===== config.mk =====
export PLATFORM = asap7
export DESIGN_NAME = weighted_rr_arbiter
export DESIGN_NICKNAME = d
export VERILOG_FILES = /design/src/rtl/weighted_rr_arbiter_pkg.sv /design/src/rtl/weighted_rr_arbiter_oh_to_idx.sv /design/src/rtl/weighted_rr_arbiter.sv
export SDC_FILE = /design/constraint.sdc
export NUM_CORES = 1
export LEC_CHECK = 0
export BUFFER_PORTS_ARGS = -buffer_cell BUFx2_ASAP7_75t_R
export CAP_MARGIN = 20
export CORE_MARGIN = 1
export CORE_UTILIZATION = 63
export CORNER = TC
export CTS_BUF_LIST = BUFx2_ASAP7_75t_R BUFx4_ASAP7_75t_R BUFx8_ASAP7_75t_R
export DETAILED_ROUTE_END_ITERATION = 7
export PLACE_DENSITY = 0.93
export SETUP_SLACK_MARGIN = 5.0
export SLEW_MARGIN = 20
export SYNTH_ARGS = -nofsm -noshare
export SYNTH_HDL_FRONTEND = slang
export SYNTH_SLANG_ARGS = --single-unit

===== constraint.sdc =====
# times in ps, capacitances in fF
create_clock -name clk -period 829 [get_ports clk]
set_input_delay 82.9 -clock clk [delete_from_list [all_inputs] [get_ports clk]]
set_output_delay 82.9 -clock clk [all_outputs]
set_load 0.5 [all_outputs]

===== src/rtl/weighted_rr_arbiter_pkg.sv =====
// Shared constants and elaboration-time helpers for the weighted round-robin arbiter.
package weighted_rr_arbiter_pkg;

  localparam int WRR_MAX_REQUESTERS = 32;

  // Cyclic span mask: bits start, start+1, ... up to (but excluding) stop, wrapping at n.
  // Empty when start == stop.
  function automatic logic [WRR_MAX_REQUESTERS-1:0] wrap_span_mask(input int start,
                                                                  input int stop,
                                                                  input int n);
    logic [WRR_MAX_REQUESTERS-1:0] mask;
    logic                          hit;
    int                            pos;
    mask = '0;
    hit  = 1'b0;
    for (int k = 0; k < n; k++) begin
      pos = (start + k) % n;
      if (pos == stop) hit = 1'b1;
      if (!hit) mask[pos] = 1'b1;
    end
    return mask;
  endfunction

endpackage


===== src/rtl/weighted_rr_arbiter_oh_to_idx.sv =====
// One-hot to binary index encoder; an all-zero input encodes to index 0.
module weighted_rr_arbiter_oh_to_idx #(
  parameter int N = 4,
  parameter int W = $clog2(N)
) (
  input  logic [N-1:0] oh,
  output logic [W-1:0] idx
);

  always_comb begin
    idx = '0;
    for (int i = 0; i < N; i++) begin
      if (oh[i]) idx = idx | W'(i);
    end
  end

endmodule


===== src/rtl/weighted_rr_arbiter.sv =====
// Weighted round-robin arbiter with a zero-latency combinational grant,
// per-requester credit counters and a grant lock for multi-beat transactions.
module weighted_rr_arbiter
  import weighted_rr_arbiter_pkg::*;
#(
  parameter int NUM_REQUESTERS = 4,
  parameter int WEIGHT_WIDTH   = 4,
  parameter int IDX_WIDTH      = $clog2(NUM_REQUESTERS)
) (
  input  logic                                   clk,
  input  logic                                   reset,
  input  logic [NUM_REQUESTERS-1:0]              request,
  input  logic [NUM_REQUESTERS*WEIGHT_WIDTH-1:0] weight,
  input  logic                                   update_lru,
  input  logic                                   grant_lock,
  output logic [NUM_REQUESTERS-1:0]              grant_oh,
  output logic [IDX_WIDTH-1:0]                   grant_idx,
  output logic                                   locked
);

  logic [NUM_REQUESTERS-1:0] priority_oh_q, priority_oh_d;
  logic [NUM_REQUESTERS-1:0] locked_oh_q, locked_oh_d;
  logic [NUM_REQUESTERS-1:0][WEIGHT_WIDTH-1:0] credit_q, credit_d, credit_used;
  logic [NUM_REQUESTERS-1:0] rr_grant;
  logic [NUM_REQUESTERS-1:0] last_credit;
  logic [NUM_REQUESTERS-1:0] grant_rot;
  logic                      lock_hit;
  logic                      fire;

  // Requester i wins unless some requester between the priority pointer and i asks first.
  for (genvar i = 0; i < NUM_REQUESTERS; i++) begin : g_search
    logic [NUM_REQUESTERS-1:0] blocked;
    for (genvar p = 0; p < NUM_REQUESTERS; p++) begin : g_start
      localparam logic [WRR_MAX_REQUESTERS-1:0] SPAN = wrap_span_mask(p, i, NUM_REQUESTERS);
      assign blocked[p] = |(request & SPAN[NUM_REQUESTERS-1:0]);
    end
    assign rr_grant[i] = request[i] & ~|(priority_oh_q & blocked);
  end

  assign lock_hit  = |(locked_oh_q & request);
  assign grant_oh  = lock_hit ? locked_oh_q : rr_grant;
  assign fire      = update_lru & (|grant_oh);
  assign grant_rot = {grant_oh[NUM_REQUESTERS-2:0], grant_oh[NUM_REQUESTERS-1]};
  assign locked    = |locked_oh_q;

  // A stored credit of zero means the quota is exhausted and reloads from the weight on next use.
  for (genvar i = 0; i < NUM_REQUESTERS; i++) begin : g_credit
    logic [WEIGHT_WIDTH-1:0] ew;
    logic [WEIGHT_WIDTH-1:0] cur;
    assign ew             = (weight[i*WEIGHT_WIDTH +: WEIGHT_WIDTH] == '0) ?
                            WEIGHT_WIDTH'(1) : weight[i*WEIGHT_WIDTH +: WEIGHT_WIDTH];
    assign cur            = (credit_q[i] == '0) ? ew : credit_q[i];
    assign last_credit[i] = (cur == WEIGHT_WIDTH'(1));
    assign credit_used[i] = last_credit[i] ? '0 : cur - WEIGHT_WIDTH'(1);
  end

  always_comb begin
    priority_oh_d = priority_oh_q;
    locked_oh_d   = locked_oh_q;
    credit_d      = credit_q;
    if (fire) begin
      if (grant_lock) begin
        locked_oh_d = grant_oh;
      end else begin
        locked_oh_d   = '0;
        priority_oh_d = (|(grant_oh & last_credit)) ? grant_rot : grant_oh;
        for (int i = 0; i < NUM_REQUESTERS; i++) begin
          if (grant_oh[i]) credit_d[i] = credit_used[i];
        end
      end
    end else if (!lock_hit) begin
      locked_oh_d = '0;
    end
  end

  always_ff @(posedge clk) begin
    if (!reset) begin
      priority_oh_q <= {{(NUM_REQUESTERS-1){1'b0}}, 1'b1};
      locked_oh_q   <= '0;
      credit_q      <= '0;
    end else begin
      priority_oh_q <= priority_oh_d;
      locked_oh_q   <= locked_oh_d;
      credit_q      <= credit_d;
    end
  end

  weighted_rr_arbiter_oh_to_idx #(
    .N(NUM_REQUESTERS),
    .W(IDX_WIDTH)
  ) u_oh_to_idx (
    .oh (grant_oh),
    .idx(grant_idx)
  );

  a_grant_onehot0: assert property (@(posedge clk) disable iff (!reset) $onehot0(grant_oh));
  a_priority_onehot: assert property (@(posedge clk) disable iff (!reset) $onehot(priority_oh_q));
  a_update_has_request: assert property (@(posedge clk) disable iff (!reset)
                                         update_lru |-> (request != '0));

endmodule

===== asap7_excerpts/config.mk =====
# From asap7/config.mk (excerpt)
# The design's config.mk overrides what is set with ?=.
export DONT_USE_CELLS          = *x1p*_ASAP7* *xp*_ASAP7*
export DONT_USE_CELLS          += SDF* ICG*
export IO_PLACER_H             ?= M4
export IO_PLACER_V             ?= M5
export MIN_ROUTING_LAYER       ?= M2
export MIN_CLK_ROUTING_LAYER   ?= M4
export MAX_ROUTING_LAYER       ?= M7

===== asap7_excerpts/tech.lef =====
# From asap7/lef/asap7_tech_1x_201209.lef (excerpt)
LAYER M1
  TYPE ROUTING ;
  DIRECTION VERTICAL ;
  PITCH 0.036 ;
  WIDTH 0.018 ;
END M1
LAYER M2
  TYPE ROUTING ;
  DIRECTION HORIZONTAL ;
  WIDTH 0.018 ;
  PITCH 0.045 0.036 ;
END M2
LAYER M3
  TYPE ROUTING ;
  DIRECTION VERTICAL ;
  PITCH 0.036 ;
  WIDTH 0.018 ;
END M3
LAYER M4
  TYPE ROUTING ;
  DIRECTION HORIZONTAL ;
  PITCH 0.048 ;
  WIDTH 0.024 ;
END M4
LAYER M5
  TYPE ROUTING ;
  DIRECTION VERTICAL ;
  PITCH 0.048 ;
  WIDTH 0.024 ;
END M5
LAYER M6
  TYPE ROUTING ;
  DIRECTION HORIZONTAL ;
  PITCH 0.064 ;
  WIDTH 0.032 ;
END M6
LAYER M7
  TYPE ROUTING ;
  DIRECTION VERTICAL ;
  PITCH 0.064 ;
  WIDTH 0.032 ;
  TYPE ROUTING ;
  DIRECTION VERTICAL ;
END M7
# From asap7/lef/asap7sc7p5t_28_R_1x_220121a.lef (excerpt)
SITE asap7sc7p5t
  CLASS CORE ;
  SIZE 0.054 BY 0.270 ;
END asap7sc7p5t

===== asap7_excerpts/setRC.tcl =====
# From asap7/setRC.tcl (excerpt)
# Resistance in kohm and capacitance in fF, per um of wire. Final timing uses extracted values instead.
set_layer_rc -layer M2 -resistance 4.62311E-02 -capacitance 1.84542E-01
set_layer_rc -layer M3 -resistance 3.63251E-02 -capacitance 1.53955E-01
set_layer_rc -layer M4 -resistance 2.03083E-02 -capacitance 1.89434E-01
set_layer_rc -layer M5 -resistance 1.93005E-02 -capacitance 1.71593E-01
set_layer_rc -layer M6 -resistance 1.18619E-02 -capacitance 1.76146E-01
set_layer_rc -layer M7 -resistance 1.25311E-02 -capacitance 1.47030E-01
set_wire_rc -signal -resistance 3.23151E-02 -capacitance 1.73323E-01
set_wire_rc -clock -resistance 5.13971E-02 -capacitance 1.44549E-01

===== asap7_excerpts/cells.lib =====
/* Excerpt of the cell library that the flow read, with its values unchanged. Cells: for some kinds
   of gate, the type with the most instances after synthesis of run 1. It also covers part of the
   worst setup path after layout of run 1. Delay tables are given for some arcs of that path, cut to
   the rows and columns near its slews and loads. Of an arc's conditions, only those that set its
   delay on the path are kept. The other tables are samples, cut to their first index points. All
   files have the units and conditions of the first. Everything else is left out. */
/* asap7/lib/NLDM/asap7sc7p5t_AO_RVT_TT_nldm_211120.lib.gz */
library (asap7sc7p5t_AO_RVT_TT_nldm_211120) {
  delay_model : table_lookup;
  capacitive_load_unit (1,ff);
  leakage_power_unit : "1pW";
  time_unit : "1ps";
  voltage_unit : "1V";
  input_threshold_pct_fall : 50;
  input_threshold_pct_rise : 50;
  nom_temperature : 25;
  nom_voltage : 0.7;
  output_threshold_pct_fall : 50;
  output_threshold_pct_rise : 50;
  slew_lower_threshold_pct_fall : 10;
  slew_lower_threshold_pct_rise : 10;
  slew_upper_threshold_pct_fall : 90;
  slew_upper_threshold_pct_rise : 90;
  operating_conditions (PVT_0P7V_25C) {
    process : 1;
    temperature : 25;
    voltage : 0.7;
  }
  lu_table_template (delay_template_7x7_x1) {
    variable_1 : input_net_transition;
    variable_2 : total_output_net_capacitance;
  }
  cell (AO21x1_ASAP7_75t_R) {
    area : 0.08748;
    leakage_power () {
      value : 121.333;
    }
    pin (Y) {
      direction : output;
      function : "(A1 * A2) + (B)";
    }
    pin (A1) {
      direction : input;
      capacitance : 0.556025;
    }
    pin (A2) {
      direction : input;
      capacitance : 0.57002;
    }
    pin (B) {
      direction : input;
      capacitance : 0.570737;
    }
  }
  cell (AOI22x1_ASAP7_75t_R) {
    area : 0.1458;
    pin (Y) {
      direction : output;
      function : "(!A1 * !B1) + (!A1 * !B2) + (!A2 * !B1) + (!A2 * !B2)";
      timing () {
        related_pin : "A1";
        timing_sense : negative_unate;
        timing_type : combinational;
        when : "(A2 * !B1 * B2)";
        cell_fall (delay_template_7x7_x1) {
          index_1 ("20, 40");
          index_2 ("1.44, 2.88");
          values ( \
            "13.3839, 17.9041", \
            "16.5979, 21.8765" \
          );
        }
      }
    }
    pin (A1) {
      direction : input;
      capacitance : 1.07125;
    }
    pin (A2) {
      direction : input;
      capacitance : 1.20547;
    }
    pin (B1) {
      direction : input;
      capacitance : 0.977455;
    }
    pin (B2) {
      direction : input;
      capacitance : 1.12135;
    }
  }
}
/* asap7/lib/NLDM/asap7sc7p5t_INVBUF_RVT_TT_nldm_220122.lib.gz */
library (asap7sc7p5t_INVBUF_RVT_TT_nldm_211120) {
  lu_table_template (delay_template_7x7_x1) {
    variable_1 : input_net_transition;
    variable_2 : total_output_net_capacitance;
  }
  cell (BUFx2_ASAP7_75t_R) {
    area : 0.0729;
    pin (Y) {
      direction : output;
      function : "A";
      timing () {
        related_pin : "A";
        timing_sense : positive_unate;
        timing_type : combinational;
        cell_fall (delay_template_7x7_x1) {
          index_1 ("10, 20");
          index_2 ("1.44, 2.88");
          values ( \
            "20.1543, 23.2247", \
            "23.8343, 26.8191" \
          );
        }
      }
    }
    pin (A) {
      direction : input;
      capacitance : 0.534279;
    }
  }
  cell (INVx1_ASAP7_75t_R) {
    area : 0.04374;
    leakage_power () {
      value : 51.1588;
    }
    pin (Y) {
      direction : output;
      function : "!A";
      timing () {
        related_pin : "A";
        timing_sense : negative_unate;
        timing_type : combinational;
        cell_rise (delay_template_7x7_x1) {
          index_1 ("20, 40");
          index_2 ("0.72, 1.44, 2.88");
          values ( \
            "11.5932, 15.2686, 21.1646", \
            "15.6899, 20.6986, 28.2361" \
          );
        }
      }
    }
    pin (A) {
      direction : input;
      capacitance : 0.619928;
    }
  }
}
/* asap7/lib/NLDM/asap7sc7p5t_OA_RVT_TT_nldm_211120.lib.gz */
library (asap7sc7p5t_OA_RVT_TT_nldm_211120) {
  lu_table_template (delay_template_7x7_x1) {
    variable_1 : input_net_transition;
    variable_2 : total_output_net_capacitance;
  }
  power_lut_template (power_template_7x7_x1) {
    variable_1 : input_transition_time;
    variable_2 : total_output_net_capacitance;
  }
  cell (OA211x2_ASAP7_75t_R) {
    area : 0.11664;
    leakage_power () {
      value : 158.446;
    }
    pin (Y) {
      direction : output;
      function : "(A1 * B * C) + (A2 * B * C)";
      timing () {
        related_pin : "C";
        timing_sense : positive_unate;
        timing_type : combinational;
        when : "(A1 * A2 * B)";
        cell_fall (delay_template_7x7_x1) {
          index_1 ("10, 20, 40");
          index_2 ("1.44, 2.88");
          values ( \
            "38.6479, 42.7264", \
            "42.104, 46.1781", \
            "49.774, 53.8421" \
          );
        }
      }
      internal_power () {
        related_pin : "C";
        when : "(!A1 * A2 * B)";
        rise_power (power_template_7x7_x1) {
          index_1 ("5, 10, 20");
          index_2 ("1.44, 2.88");
          values ( \
            "0.182451, 0.188444", \
            "0.18054, 0.186668", \
            "0.179179, 0.184837" \
          );
        }
      }
    }
    pin (A1) {
      direction : input;
      capacitance : 0.488092;
    }
    pin (A2) {
      direction : input;
      capacitance : 0.516908;
    }
    pin (B) {
      direction : input;
      capacitance : 0.393812;
    }
    pin (C) {
      direction : input;
      capacitance : 0.404454;
    }
  }
}
/* asap7/lib/NLDM/asap7sc7p5t_SEQ_RVT_TT_nldm_220123.lib */
library (asap7sc7p5t_SEQ_RVT_TT_nldm_220123) {
  power_lut_template (passive_power_template_7x1) {
    variable_1 : input_transition_time;
  }
  cell (DFFHQNx1_ASAP7_75t_R) {
    area : 0.2916;
    leakage_power () {
      value : 229.737;
    }
    pin (QN) {
      direction : output;
      function : "IQN";
    }
    pin (CLK) {
      direction : input;
      capacitance : 0.474736;
      internal_power () {
        when : "(!D * !QN)";
        fall_power (passive_power_template_7x1) {
          index_1 ("5, 10, 20");
          values ( \
            "0.573837, 0.570405, 0.564506" \
          );
        }
      }
    }
    pin (D) {
      direction : input;
      capacitance : 0.558822;
    }
    ff (IQN,IQNN) {
      clocked_on : "CLK";
      next_state : "!D";
    }
  }
}

; Use of the excerpt's cells after synthesis of run 1
[synth_cells_by_type]
columns = lib_cell, count, area_um2
row1 = INVx1, 31, 1.356
row2 = DFFHQNx1, 24, 6.998
row3 = AO21x1, 20, 1.750
row4 = OA211x2, 18, 2.100
row5 = AOI22x1, 4, 0.583
row6 = BUFx2, 3, 0.219
row7 = types not in the excerpt (24), 122, 12.772
row8 = total, 222, 25.777

; Cell delays on the worst setup path of the routed design of run 1
; With extracted wires. A load is pins plus wire; the timer also models wire resistance, so a delay can differ from the table's value at that load.
[layout_launch]
path_type = flip-flop to output port
launch_clock_arrival_ps = 47.7
[layout_arcs]
columns = lib_cell, pins, edge_in_out, input_wire_delay_ps, in_slew_ps, fanout, output_load_fF, arc_delay_ps, out_arrival_ps
row1 = DFFHQNx1, CLK to QN, rise to fall, 0.0, 37.3, 3, 2.65, 67.4, 115.1
row2 = INVx1, A to Y, fall to rise, 0.2, 33.9, 3, 2.05, 21.9, 137.3
row3 = AOI22x1, A1 to Y, rise to fall, 0.2, 26.6, 3, 2.12, 16.6, 154.1
row4 = OA211x2, C to Y, fall to fall, 0.2, 23.3, 2, 1.23, 42.7, 197.0
row5 = AO32x1, A3 to Y, fall to fall, 0.1, 14.5, 12, 8.96, 60.8, 257.9
row6 = OR2x2, B to Y, fall to fall, 1.9, 71.0, 1, 0.99, 38.6, 298.4
row7 = BUFx2, A to Y, fall to fall, 0.1, 11.6, 1, 0.65, 19.1, 317.6
[layout_path_end]
arrival_ps = 317.7
required_time_ps = 746.1
setup_slack_ps = 428.4

==> results of run 1 <==
-- stage by stage --
| stage | power (mW) | area [sq um] | utilization (%) | instances | hold slack [ps] |
|---|---|---|---|---|---|
| 2_1_floorplan | 0.0674 | 25.8 | - | 222 | 66.0 |
| 3_3_place_gp | 0.0721 | 28.5 | 72.6 | 290 | 69.1 |
| 3_5_place_dp | 0.0724 | 28.5 | 72.6 | 290 | 69.1 |
| 4_1_cts | 0.0845 | 28.7 | 73.1 | 293 | 68.2 |
| 5_1_grt | 0.0871 | 28.7 | 73.1 | 293 | 69.8 |
| 6_report | 0.0844 | 28.7 | 73.1 | 293 | 68.4 |
-- Yosys cell counts, types with 4 or more instances --
master	instances
AND2x2	14
AND3x1	13
AND4x1	12
AO21x1	20
AO22x1	4
AO32x1	4
AOI21x1	7
AOI22x1	4
DFFHQNx1	24
INVx1	31
NAND2x1	13
NOR2x1	5
OA211x2	18
OA21x2	11
OAI21x1	8
OR3x1	5
-- worst max-delay path: stages, from the launching register on --
cell and delay, ps:
DFFHQNx1 67, INVx1 22, AOI22x1 17, OA211x2 43, AO32x1 61, OR2x2 39
BUFx2 19
-- path summary, 6_finish.rpt --
check	endpoint	start	slack, ps	cells after the start
worst min-delay path	credit_q[3]	credit_q[3]	68	2
worst max-delay path	grant_idx[0]	locked_oh_q[3]	428	6
worst max register to register	priority_oh_q[3]	locked_oh_q[3]	462	8
worst min register to register	credit_q[3]	credit_q[3]	68	2
-- cell usage in the layout, fill, tap and decap left out, types with 2 or more instances in the layout --
cell type	instances
AOI21x1	7
INVx1	31
BUFx2	33
XNOR2x2	3
NAND2x1	13
AND2x2	14
OAI21x1	8
DFFHQNx1	24
OA211x2	18
OR2x2	3
OA21x2	11
AO22x1	4
AND4x1	12
OR3x1	5
AOI211x1	2
INVx2	3
NOR2x1	5
AO21x1	20
AND3x1	13
AO32x1	4
AOI22x1	4
XOR2x2	3
AO21x2	2
-- power breakdown --
part,switching (mW),internal (mW)
Combinational,0.0164,0.0168
Clock,0.00960,0.00380
Sequential,0.00145,0.0363
-- metal layers --
| layer | share of wire [%] | wire [microns] |
|---|---|---|
| M2 | 35 | 160 |
| M3 | 52 | 234 |
| M4 | 8.4 | 38 |
| M5 | 4.4 | 20 |
| M6 | 0 | 0 |
| M7 | 0 | 0 |
-- flip-flops by register name, indices dropped and copies added (netlist names) --
signal	cells
priority_oh_q	4
credit_q	16
locked_oh_q	4
-- cell families (layout without fill, tap and decap cells) --
family | after synthesis | count (layout) | share of synthesized area, %
DFF | 24 | 24 | 27.1
buffers and inverters | 42 | 67 | 9.16
xor gates and xnor gates | 6 | 6 | 3.73
and+or+nand+nor | 68 | 68 | 24.4
AOI/OAI and AO/OA | 82 | 82 | 35.6
-- final cells by class --
type | count | area [sq um] | share of cell area [%]
Clock buffer | 3 | 0.219 | 0.762
Multi-Input combinational cell | 156 | 16.4 | 57.2
Tap cell | 46 | 1.34 | 4.67
Timing Repair Buffer | 30 | 2.19 | 7.62
Inverter | 34 | 1.53 | 5.34
Sequential cell | 24 | 7.00 | 24.4
==> impl_metrics.csv, run 1 <==
group,metric,value,unit
placed_design,dpl_worst_slack,438,ps
yosys,synth_top_area_share,27.1,%
finish,areaGrowthSynthToFinish,11.3,%
placed_design,gp_congestion,0.538,
floorplan,ios,31,
floorplan,fp.dieArea,70.5,sq um
sta,fin_skew,3.84,ps
grt,use_m2,17.3,%
cts,numCtsBuffers,3,
cts,cts_tree,"done",
hold_path,holdCritPathClass,"flop to flop",
finish,layout.nets,273,
sta,tightest_slew,89.3,ps
yosys,synth.avg_cell_area,0.116,sq um
yosys,synth.distinct_cells,30,
cts,cts_setup_buffers,0,
sta,max_freq,2500,MHz
sta,min_period,401,ps
sta,setup_viol,0,
yosys,ys_seq_area_share,27.1,%
grt,m3_usage,17.8,%
cts,clk_pin_slew,37,ps
grt,busiest_layer,"M3",
cts,worstSkewPairLatency,48,ps
grt,grtUsageTotal,8.43,%
grt,grt_first_pass_wirelength,774,microns
detailed_routing,drt_iter0_markers,38,
critical_path,path_class,"flop to output pin",
power,powerDensity,2940,mW/mm^2
yosys,yosys.area.top_type,"DFFHQNx1",
critical_path,crit_required,746,ps
floorplan,rows,23,
sta,slew_viol_final,0,
placed_design,io_buffers,30,
floorplan,die_h,8.40,microns
outcome,status,"complete, no violations",
detailed_routing,routed_wl,453,microns
cts,numClockSinks,24,
yosys,ys_ff_latch,24,
detailed_routing,vias,2069,
sta,setup_slack,428,ps
cts,clock-root-buffer,"BUFx2",
sta,finalCritPeriodShare,48.3,%
sta,rsz0062_at_grt,"false",
floorplan,core,39.2,sq um
grt,grt.m4_usage,2.22,%
finish,final_layout_size_suffix_gt1_share,37.7,%
yosys,yosysWarnings,1,
floorplan,start_util,65.7,%
detailed_routing,drt-wirelength-per-cell,1.55,microns
yosys,syn_area,25.8,sq um
yosys,netlist_instances,222,
critical_path,crit_path_end_kind,"output pin",
cts,htreeDepth,1,
yosys,async_reset_ff_share,0,%
cts,cts_hold_buf,0,
critical_path,start_kind,"flop",
yosys,syn_nets,246,
grt,grt_max_degree,27,
placed_design,hpwl,362,microns
cts,ctsLongestPathBuffers,2,
power,peakVddDrop,1.10,mV
sta,slew_headroom,72.1,%
finish,n_antenna_cell,0,
detailed_routing,viasPerCell,7.06,
cts,cts_resized,0,
sta,finalHoldViolCount,0,
grt,grt_pass1_vias,1944,
detailed_routing,route.detailed.drc,0,
finish,fillers,237,
floorplan,die_w,8.40,microns
grt,overflow,0,
run,max_cap_viol_count,0,
yosys,synthFlopType,"DFFHQNx1",
sta,tns,0,ps
detailed_routing,firstDrtPassIters,3,
power,leakagePower,25.4,nW
yosys,synth_area_leaders,"DFFHQNx1 27%, OA211x2 8.1%, AO21x1 6.8%",
critical_path,cp_max_fo,12,
detailed_routing,ant_nets,0,
critical_path,arrival,318,ps
(Power assumes the default switching activity.)
==> run 2: changes to the inputs <==
Settings changed: CORE_UTILIZATION 63 to 59, PLACE_DENSITY 0.93 to 0.89.
Clock period 829 ps to 396 ps, I/O delays scaled along.
==> impl_metrics.csv, run 2 (same netlist as run 1, synthesis figures left out) <==
group,metric,value,unit
finish,fillers,249,
placed_design,hpwl,354,microns
critical_path,start_kind,"flop",
sta,finalCritPeriodShare,89.7,%
floorplan,ios,31,
detailed_routing,ant_nets,0,
sta,min_period,355,ps
cts,clk_pin_slew,43,ps
placed_design,gp_congestion,0.540,
sta,max_freq,2820,MHz
detailed_routing,firstDrtPassIters,3,
cts,clock-root-buffer,"BUFx2",
detailed_routing,vias,2056,
finish,multi_input_area,16.4,sq um
detailed_routing,m4WireLength,31,microns
power,powerDensity,6230,mW/mm^2
detailed_routing,routed_wl,452,microns
sta,rsz0062_at_grt,"false",
cts,numCtsBuffers,3,
finish,layout.cells.most_common_list,"33 x BUFx2, 31 x INVx1, 24 x DFFHQNx1",
finish,reg_top3,"credit_q: 16 flops, locked_oh_q: 4 flops, priority_oh_q: 4 flops",
cts,cts_tree,"done",
sta,hold_slack,22.8,ps
finish,largest_register,"credit_q",
floorplan,fp.dieArea,74.1,sq um
finish,final_layout_size_suffix_gt1_share,38.2,%
sta,slew_headroom,75.3,%
hold_path,holdCritPathClass,"input port to flop",
grt,grtUsageTotal,7.61,%
detailed_routing,wl_m2,182,microns
detailed_routing,m3_length,222,microns
critical_path,arrival,315,ps
sta,fin_skew,4.79,ps
floorplan,die_h,8.61,microns
floorplan,core,42.3,sq um
cts,cts_resized,0,
power,p_comb_share,38.8,%
finish,finalInstanceArea,28.9,sq um
detailed_routing,drt_iter0_markers,35,
detailed_routing,viasPerCell,6.92,
run,max_cap_viol_count,0,
finish,layout.nets,274,
critical_path,cp_max_fo,10,
finish,regArea,7.00,sq um
grt,grt_max_degree,27,
power,p_clk_share,17.4,%
power,leakagePower,25.6,nW
finish,largest_register_ffs,16,
finish,n_antenna_cell,0,
detailed_routing,highest_layer,"M5",
floorplan,die_w,8.61,microns
sta,slew_viol_final,0,
power,seqPwrFrac,43.8,%
floorplan,rows,24,
finish,layout_commonest_cell,"BUFx2",
power,power_switching,0.0599,mW
cts,worstSkewPairLatency,50,ps
sta,tns,0,ps
power,peakVddDrop,1.52,mV
cts,ctsLongestPathBuffers,2,
cts,numClockSinks,24,
placed_design,placed_area,28.6,sq um
sta,finalHoldViolCount,0,
cts,cts_setup_buffers,0,
detailed_routing,drt-wirelength-per-cell,1.52,microns
finish,areaGrowthSynthToFinish,12.2,%
critical_path,crit_path_end_kind,"output pin",
grt,grt_pass1_vias,1856,
floorplan,start_util,60.9,%
critical_path,crit_required,356,ps
grt,grt_first_pass_wirelength,762,microns
outcome,status,"complete, no violations",
sta,setup_viol,0,
power,power.internal,0.120,mW
cts,htreeDepth,1,
cts,cts_hold_buf,0,
sta,tightest_slew,78.9,ps
power,p_sw_share,33.2,%
grt,overflow,0,
detailed_routing,route.detailed.drc,0,
critical_path,path_class,"flop to output pin",
placed_design,io_buffers,30,
run 2: worst paths after layout:
| path | from | depth (start not counted) | slack [ps] | end |
|---|---|---|---|---|
| max | locked_oh_q[3] | 7 | 41 | grant_idx[0] |
| min | grant_lock | 3 | 23 | locked_oh_q[0] |
| max reg2reg | locked_oh_q[3] | 8 | 52 | priority_oh_q[3] |
| min reg2reg | credit_q[3] | 2 | 67 | credit_q[3] |
run 2: worst max-delay path, cell delays in order, from the launching register on:
cell	delay [ps]
DFFHQNx1	68
INVx1	22
AOI22x1	16
OA211x2	42
AO32x1	39
BUFx3	31
OR2x2	27
BUFx2	18
run 2: layout make-up:
type | instances | share of cell area (%)
timing repair buffer | 31 | 7.87
clock inverter | 1 | 0.252
multi-input combinational | 156 | 56.8
inverter | 34 | 5.30
sequential | 24 | 24.2
tap | 48 | 4.84
clock buffer | 3 | 0.756
run 2: metal layers:
metal  vias to the layer above  GRT usage, %
M3                          94          15.5
M6                           0             0
M7                           -             0
M5                           0          2.87
M1                         844             -
M4                          15          1.59
M2                        1103          16.8
run 2: power groups by stage:
stage / logic, mW / clock network [mW] / registers, mW
6_report: 0.0700 / 0.0314 / 0.0789
5_1_grt: 0.0732 / 0.0336 / 0.0791
4_1_cts: 0.0699 / 0.0318 / 0.0789
3_5_place_dp: 0.0698 / 0 / 0.0822
3_3_place_gp: 0.0693 / 0 / 0.0822
2_1_floorplan: 0.0593 / 0 / 0.0818
run 2: through the flow:
stage | util, % | power, mW | worst slack (ps) | instances
2_1_floorplan | - | 0.141 | 73.7 | 222
3_3_place_gp | 67.6 | 0.152 | 65.1 | 293
3_5_place_dp | 67.6 | 0.152 | 61.5 | 293
4_1_cts | 68.3 | 0.181 | 41.9 | 297
5_1_grt | 68.3 | 0.186 | 30.7 | 297
6_report | 68.3 | 0.180 | 41.0 | 297
==> run 3: changes to the inputs <==
Settings changed: CORE_UTILIZATION 59 to 35, PLACE_DENSITY 0.89 to 0.6, REMOVE_ABC_BUFFERS set to 1.
==> impl_metrics.csv, run 3 (same netlist as run 1, synthesis figures left out) <==
group,metric,value,unit
cts,cts_hold_buf,0,
detailed_routing,drt_iter0_markers,23,
detailed_routing,ant_nets,0,
sta,finalHoldViolCount,0,
cts,clock-root-buffer,"BUFx2",
cts,numClockSinks,24,
critical_path,max_stage_delay,68,ps
floorplan,ios,31,
outcome,status,"complete, no violations",
power,leakagePower,25.8,nW
detailed_routing,drt-wirelength-per-cell,1.53,microns
sta,setup_viol,0,
power,peakVddDrop,1.39,mV
critical_path,path_class,"flop to output pin",
critical_path,r2r.worst_path.cells,8,
grt,grt_pass1_vias,1913,
finish,layout.nets,274,
cts,clk_pin_slew,39,ps
sta,tns,0,ps
finish,stdcell_count,311,
cts,worstSkewPairLatency,50,ps
grt,grt_first_pass_wirelength,806,microns
detailed_routing,firstDrtPassIters,3,
finish,n_antenna_cell,0,
critical_path,crit_slowest_cell,"DFFHQNx1",
floorplan,die_w,10.6,microns
finish,areaGrowthSynthToFinish,14.1,%
detailed_routing,route.detailed.drc,0,
finish,layout_commonest_cell,"BUFx2",
floorplan,rows,31,
critical_path,cp_max_fo,9,
sta,tightest_slew,83.6,ps
placed_design,gp_congestion,0.538,
finish,reg_top3,"credit_q: 16 flops, locked_oh_q: 4 flops, priority_oh_q: 4 flops",
cts,cts_tree,"done",
hold_path,holdCritPathClass,"input port to flop",
floorplan,die_h,10.6,microns
placed_design,hpwl,372,microns
run,max_cap_viol_count,0,
sta,min_period,360,ps
detailed_routing,viasPerCell,6.46,
sta,fin_skew,6.08,ps
placed_design,placed_cells,307,
critical_path,arrival,320,ps
detailed_routing,vias,2008,
critical_path,crit_path_end_kind,"output pin",
detailed_routing,routed_wl,475,microns
floorplan,core,71.4,sq um
finish,largest_register,"credit_q",
grt,grtUsageTotal,5.42,%
cts,cts_resized,0,
cts,ctsLongestPathBuffers,2,
sta,slew_headroom,73.9,%
power,powerDensity,6360,mW/mm^2
cts,htreeDepth,1,
floorplan,start_util,36.1,%
cts,cts_setup_buffers,0,
critical_path,start_kind,"flop",
finish,largest_register_ffs,16,
sta,finalCritPeriodShare,90.8,%
sta,slew_viol_final,0,
critical_path,path_cells,"INVx1 > AOI22x1 > OA211x2 > AO32x1 > BUFx3 > OR2x2 > BUFx2",
grt,overflow,0,
floorplan,fp.dieArea,112,sq um
sta,max_freq,2780,MHz
sta,rsz0062_at_grt,"false",
grt,grt_max_degree,27,
hold_path,min_path_cells,3,
cts,numCtsBuffers,3,
finish,final_layout_size_suffix_gt1_share,38.2,%
critical_path,crit_required,356,ps
placed_design,io_buffers,30,
finish,layout.cells.most_common_list,"33 x BUFx2, 31 x INVx1, 24 x DFFHQNx1",
## run 3: through the flow
stage                     utilization (%)  setup slack, ps  power [mW]  hold WS (ps)  cell area [sq um]
after CTS                            41.2             35.1       0.188          23.1               29.4
after detailed placement             40.6             52.6       0.152          69.7               29.0
final                                41.2             36.3       0.187          24.7               29.4
after global placement               40.6             52.4       0.152          69.3               29.0
after global routing                 41.2             23.2       0.193          21.8               29.4
after floorplan                         -             59.1       0.137          41.5               24.9
## run 3: worst max-delay path: cells and delay by family (launching register included)
kind                   cells  cell delay (ps)
AO/OA/AOI/OAI              3              102
buffers and inverters      3               74
flip-flops                 1               68
AND/OR/NAND/NOR            1               26
## run 3: final timing paths
kind	endpoint	startpoint	slack, ps
worst max-delay path	grant_idx[1]	locked_oh_q[3]	36
worst min-delay path	locked_oh_q[3]	grant_lock	25
worst max register to register	priority_oh_q[2]	locked_oh_q[3]	48
worst min register to register	credit_q[3]	credit_q[3]	69
## run 3: layer usage
layer	GRT usage (%)	wire length, microns	vias to the layer above	part of all wire, %
M7	0	0	-	0
M5	1.98	18	0	3.8
M6	0	0	0	0
M1	-	-	844	-
M2	12.6	202	1066	43
M4	1.02	31	19	6.5
M3	10.6	223	79	47
## run 3: where the power goes
group | switching, mW | internal (mW) | leakage [nW]
Clock | 0.0217 | 0.0163 | 0.443
Combinational | 0.0346 | 0.0355 | 20.0
Sequential | 0.00303 | 0.0759 | 5.29
## run 3: final cells by class
cell class	instances	area, sq um
tap	62	1.81
clock buffer	4	0.394
inverter	34	1.53
timing repair buffer	31	2.27
fill	374	42.0
sequential	24	7.00
multi-input combinational	156	16.4
